### config.mk
export PLATFORM = asap7
export DESIGN_NAME = nfc_acg_arbiter
export DESIGN_NICKNAME = d
export VERILOG_FILES = /design/src/rtl/nfc_acg_arbiter.sv
export SDC_FILE = /design/constraint.sdc
export NUM_CORES = 1
export LEC_CHECK = 0
export BUFFER_PORTS_ARGS = -buffer_cell BUFx2_ASAP7_75t_R
export CORE_MARGIN = 2.5
export CORE_UTILIZATION = 35
export CORNER = TC
export CTS_BUF_LIST = BUFx4_ASAP7_75t_R BUFx8_ASAP7_75t_R
export CTS_CLUSTER_DIAMETER = 40
export DETAILED_ROUTE_END_ITERATION = 12
export GPL_TIMING_DRIVEN = 1
export PLACE_DENSITY = 0.7
export SYNTH_ARGS = -nofsm -noshare
export SYNTH_HDL_FRONTEND = slang
export SYNTH_SLANG_ARGS = --single-unit
### constraint.sdc
# times in ps, capacitances in fF
create_clock -name iSystemClock -period 400 [get_ports iSystemClock]
set_clock_uncertainty 5 [all_clocks]
set_input_delay 40 -clock iSystemClock [delete_from_list [all_inputs] [get_ports iSystemClock]]
set_output_delay 40 -clock iSystemClock [all_outputs]
set_load 1 [all_outputs]
### src/rtl/nfc_acg_arbiter.sv
// nfc_acg_arbiter: round-robin owner lock on the shared ACG port, with CA/control mux,
// ready/last-step routing back to the owner and a watchdog that force-releases hung owners.
module nfc_acg_arbiter #(
  parameter int          NumberOfReqs  = 4,
  parameter int          NumberOfWays  = 4,
  parameter logic [23:0] TimeoutCycles = 24'd1048576
) (
  input  logic                                 iSystemClock,
  input  logic                                 iReset,
  input  logic [NumberOfReqs-1:0]              iReq,
  input  logic [NumberOfReqs-1:0]              iLastStep,
  output logic [NumberOfReqs-1:0]              oGrant,
  output logic                                 oGrantValid,
  output logic                                 oTimeout,
  input  logic [8*NumberOfReqs-1:0]            iReqACG_Command,
  input  logic [3*NumberOfReqs-1:0]            iReqACG_CommandOption,
  input  logic [NumberOfWays*NumberOfReqs-1:0] iReqACG_TargetWay,
  input  logic [16*NumberOfReqs-1:0]           iReqACG_NumOfData,
  input  logic [NumberOfReqs-1:0]              iReqACG_CASelect,
  input  logic [40*NumberOfReqs-1:0]           iReqACG_CAData,
  output logic [8*NumberOfReqs-1:0]            oReqACG_Ready,
  output logic [8*NumberOfReqs-1:0]            oReqACG_LastStep,
  output logic [7:0]                           oACG_Command,
  output logic [2:0]                           oACG_CommandOption,
  output logic [NumberOfWays-1:0]              oACG_TargetWay,
  output logic [15:0]                          oACG_NumOfData,
  output logic                                 oACG_CASelect,
  output logic [39:0]                          oACG_CAData,
  input  logic [7:0]                           iACG_Ready,
  input  logic [7:0]                           iACG_LastStep
);
  localparam int IW = (NumberOfReqs > 1) ? $clog2(NumberOfReqs) : 1;
  typedef enum logic [2:0] {IDLE = 3'b001, BUSY = 3'b010, RELEASE = 3'b100} state_t;
  state_t                  state_q, state_d;
  logic [NumberOfReqs-1:0] grant_q, grant_d;
  logic [IW-1:0]           gidx_q, gidx_d, ptr_q, ptr_d, sel_idx, gidx_inc;
  logic [23:0]             wd_q, wd_d;
  logic                    busy, rel, wd_hit;
  int                      j, g;
  assign busy        = state_q == BUSY;
  assign rel         = iLastStep[gidx_q] | ~iReq[gidx_q];
  assign wd_hit      = (TimeoutCycles != 24'd0) && (wd_q == TimeoutCycles - 24'd1);
  assign gidx_inc    = (gidx_q == IW'(NumberOfReqs - 1)) ? '0 : gidx_q + IW'(1);
  assign g           = int'(gidx_q);
  assign oGrant      = grant_q;
  assign oGrantValid = |grant_q;
  assign oTimeout    = busy & wd_hit & ~rel;
  // Descending scan so the requester closest to the pointer overwrites the rest.
  always_comb begin
    sel_idx = '0;
    j = 0;
    for (int k = NumberOfReqs - 1; k >= 0; k--) begin
      j = (int'(ptr_q) + k) % NumberOfReqs;
      if (iReq[IW'(j)]) sel_idx = IW'(j);
    end
  end
  always_comb begin
    state_d = state_q;
    grant_d = grant_q;
    gidx_d  = gidx_q;
    ptr_d   = ptr_q;
    wd_d    = wd_q;
    case (state_q)
      IDLE: if (|iReq) begin
        state_d = BUSY;
        grant_d = NumberOfReqs'(1) << sel_idx;
        gidx_d  = sel_idx;
        wd_d    = '0;
      end
      BUSY: begin
        wd_d = (wd_q == '1) ? wd_q : wd_q + 24'd1;
        if (rel || wd_hit) begin
          state_d = RELEASE;
          grant_d = '0;
        end
      end
      default: begin
        state_d = IDLE;
        grant_d = '0;
        ptr_d   = gidx_inc;
      end
    endcase
  end
  always_ff @(posedge iSystemClock or negedge iReset) begin
    if (!iReset) begin
      state_q <= IDLE;
      grant_q <= '0;
      gidx_q  <= '0;
      ptr_q   <= '0;
      wd_q    <= '0;
    end else begin
      state_q <= state_d;
      grant_q <= grant_d;
      gidx_q  <= gidx_d;
      ptr_q   <= ptr_d;
      wd_q    <= wd_d;
    end
  end
  always_comb begin
    oACG_Command       = 8'h00;
    oACG_CommandOption = 3'd0;
    oACG_TargetWay     = '0;
    oACG_NumOfData     = 16'd0;
    oACG_CASelect      = 1'b1;
    oACG_CAData        = 40'd0;
    oReqACG_Ready      = '0;
    oReqACG_LastStep   = '0;
    if (busy) begin
      oACG_Command                = iReqACG_Command[8*g +: 8];
      oACG_CommandOption          = iReqACG_CommandOption[3*g +: 3];
      oACG_TargetWay              = iReqACG_TargetWay[NumberOfWays*g +: NumberOfWays];
      oACG_NumOfData              = iReqACG_NumOfData[16*g +: 16];
      oACG_CASelect               = iReqACG_CASelect[gidx_q];
      oACG_CAData                 = iReqACG_CAData[40*g +: 40];
      oReqACG_Ready[8*g +: 8]     = iACG_Ready;
      oReqACG_LastStep[8*g +: 8]  = iACG_LastStep;
    end
  end
endmodule

==> metrics.csv <==
stage,metric,value,unit
yosys,Yosys top cell by area,AND2x2,
yosys,number of synthesis warnings,1,
layout,ratio of cells with drive above 1 in the final layout,0.7041,
clocking,clock tree from TritonCTS,done,
die,count of pins on the block boundary,456,
layout,Diodes inserted,0,
drt,DR vias,9359,
clocking,htree depth,2,
clocking,clock latency reported for the late side of the worst-skew pair,55,ps
worst_setup_path,slack of the worst reg-to-reg path,44,ps
worst_setup_path,worst path arrival time,353,ps
yosys,largest cells by area after synthesis,"AND2x2, DFFASRHQNx1, AO21x1, OA211x2, OR2x2",
drt,DRC violation total after the first TritonRoute iteration,278,
clocking,Clock Pin Slew Worst Setup and Hold Paths,21,ps
clocking,# hold bufs at CTS,0,
worst_setup_path,CP Class,reg2out,
yosys,area share of the leading cell type in the synthesized netlist,0.2052,
status,outcome,"complete, no violations",
layout,post-layout instance area,115.9,µm²
layout,"leading cell types in the layout, fill and taps excluded","BUFx2, AND2x2, AO21x1, OR2x2, OA211x2",
grt,pin count of the biggest net entering global routing,144,
grt,gr ovfl total,0,
yosys,share of async-settable or async-resettable flops after synthesis,1.000,
die,Vert. Die Dim,20.01,µm
layout,number of standard cells in the final layout excluding fillers,1311,
sta,worst relative slew slack,0.4040,
worst_setup_path,"Req. time, crit path",355,ps
clocking,total clock buffers created by CTS,5,
worst_setup_path,kind of launch point of the worst setup path,flip-flop,
power,highest ir drop seen on vdd,0.005143,V
yosys,post-synthesis area per instance,0.1053,µm²
die,core outline area,218.1,µm²
sta,pins over their slew limit,0,
run,count of maximum capacitance violations,0,
place,placer's final routability congestion estimate,0.5884,
die,horizontal die dimension,20.01,µm
die,standard-cell rows,54,
grt,global-route usage over all layers,0.1145,
sta,Tightest Pin Transition,190.7,ps
drt,detail-routed via count per cell,7.139,
drt,aggregate routed wire length,4134,µm
drt,post-detailed-route count of antenna-violating nets,0,
yosys,sequential-to-total area share from yosys stat,0.1682,
power,ratio of total power to cell area,11020,nW/µm²
layout,most frequent standard cell in the layout excluding fill and tap cells,BUFx2,
drt,1st-pass router iterations,4,
drt,drt wl/cell,3.153,µm
die,die footprint,400.4,µm²
grt,via count of the first global-routing pass,7972,
layout,net total in the final layout,1516,
yosys,number of library cell types mapped by synthesis,33,
place,number of I/O port buffers,455,
worst_setup_path,reg2reg start,wd_q[2],
yosys,synthesized cell area,78.86,µm²
sta,Final setup violation count,0,
clocking,root buffer selected by CTS,BUFx4,
drt,DRC violation count after routing,0,
worst_setup_path,worst r2r path cells,7,
sta,number of endpoints with negative hold slack in the final report,0,
clocking,Longest Clk Path Bufs,2,
layout,"Area growth, synth to finish",47.01,%
power,leakage power,110.0,nW
worst_setup_path,Reg2Reg Capture Point,oGrant[0],
sta,final worst path period share,0.9956,
sta,maximum clock rate,2511,MHz
worst_setup_path,crit-path max FO,61,
clocking,clock net sink count,35,
place,HPWL after detailed placement,3449,µm
grt,global-route wire length before repair,5600,µm
worst_setup_path,critical path capture point type,primary output,
sta,final period demand of the worst path,398.2,ps
place,cell area reported after detailed placement,113.1,µm²
worst_hold_path,Hold/Removal Path Class,in2async,
die,Initial Util,0.3616,
yosys,main flop type after synthesis,DFFASRHQNx1,
place,total placed cells including tap cells,1288,
yosys,Synth Instances,749,
yosys,number of synthesized register bits,35,
worst max-delay path by stage:
stage                          from                end  slack (ps)  depth (start not counted)
final                     gidx_q[0]  oACG_NumOfData[8]           2                          6
after global routing        wd_q[2]           oTimeout      -0.007                          6
after CTS                   wd_q[2]           oTimeout           2                          6
after detailed placement    wd_q[9]           wd_q[10]          57                          6
after global placement      wd_q[1]          oGrant[0]          60                          6
after floorplan             wd_q[0]          oGrant[0]          64                          6
where the power goes:
| group | total (W) | leakage [nW] | switching (W) | internal [W] |
|---|---|---|---|---|
| clock network | 0.0000761 | 1.19 | 0.0000325 | 0.0000436 |
| logic | 0.00108 | 104 | 0.000508 | 0.000573 |
| registers | 0.000119 | 5.22 | 0.0000224 | 0.0000971 |
| total | 0.00128 | 110 | 0.000563 | 0.000714 |
worst max-delay path: stages (launching register included):
cell	delay [ps]
DFFASRHQNx1	83
INVx3	23
BUFx6f	31
AO21x1	45
OR2x2	24
OA211x2	35
BUFx2	22
per-layer routing:
| layer | share of wire | wire length [µm] | global-route usage | vias to the layer above |
|---|---|---|---|---|
| M1 | - | - | - | 3476 |
| M6 | 0 | 0 | 0 | 0 |
| M7 | 0 | 0 | 0 | - |
| M4 | 0.18 | 763 | 0.09735 | 303 |
| M5 | 0.13 | 546 | 0.08262 | 8 |
| M3 | 0.40 | 1655 | 0.2003 | 865 |
| M2 | 0.28 | 1169 | 0.1927 | 4707 |
synthesized netlist by cell type (all sizes together), types with 5 or more instances:
cell         n
AND2       185
AO21       147
OR2         76
OA211       74
BUF         70
AND3        48
DFFASRHQN   35
INV         20
OAI21       17
OR3         12
OR4         11
NAND2       10
AOI21        8
XOR2         7
OR5          5
registers in the layout, summed over array words and instances (netlist names):
signal   cells
wd_q        24
gidx_q       2
ptr_q        2
state_q      3
oGrant       4
through the flow:
stage	setup slack, ps	hold WS, ps	power [W]	utilization	TNS (ps)
after floorplan	64.10	8.332	0.0009621	-	0
after global placement	60.41	52.59	0.001161	0.5185	0
after detailed placement	57.22	53.14	0.001163	0.5185	0
after CTS	1.761	6.073	0.001242	0.5233	0
after global routing	-0.007438	7.024	0.001326	0.5316	-0.007438
final	1.751	3.441	0.001277	0.5316	0
kinds of logic after synthesis:
family,synth area share
and+or+nand+nor,0.4088
AOI/OAI and AO/OA,0.3300
buffers and inverters,0.07802
DFF,0.1682
xor gates and xnor gates,0.01442
other,0.0005546
cell type report:
class                      count  area [µm²]
tie                           35       1.531
clock buffer                   8      0.9623
fill                        1301       102.1
inverter                      20      0.9185
timing repair buffer         482       36.35
tap                          108       3.149
sequential                    35       13.27
multi-input combinational    623       59.76
timing repair:
action	4_1_cts	5_1_grt
setup buffers	1	13
endpoints found under the setup margin	1	80
pin swaps	0	4
gates resized for setup	0	7
gates cloned	0	1
No activity file was read; power rests on OpenSTA's default activity.
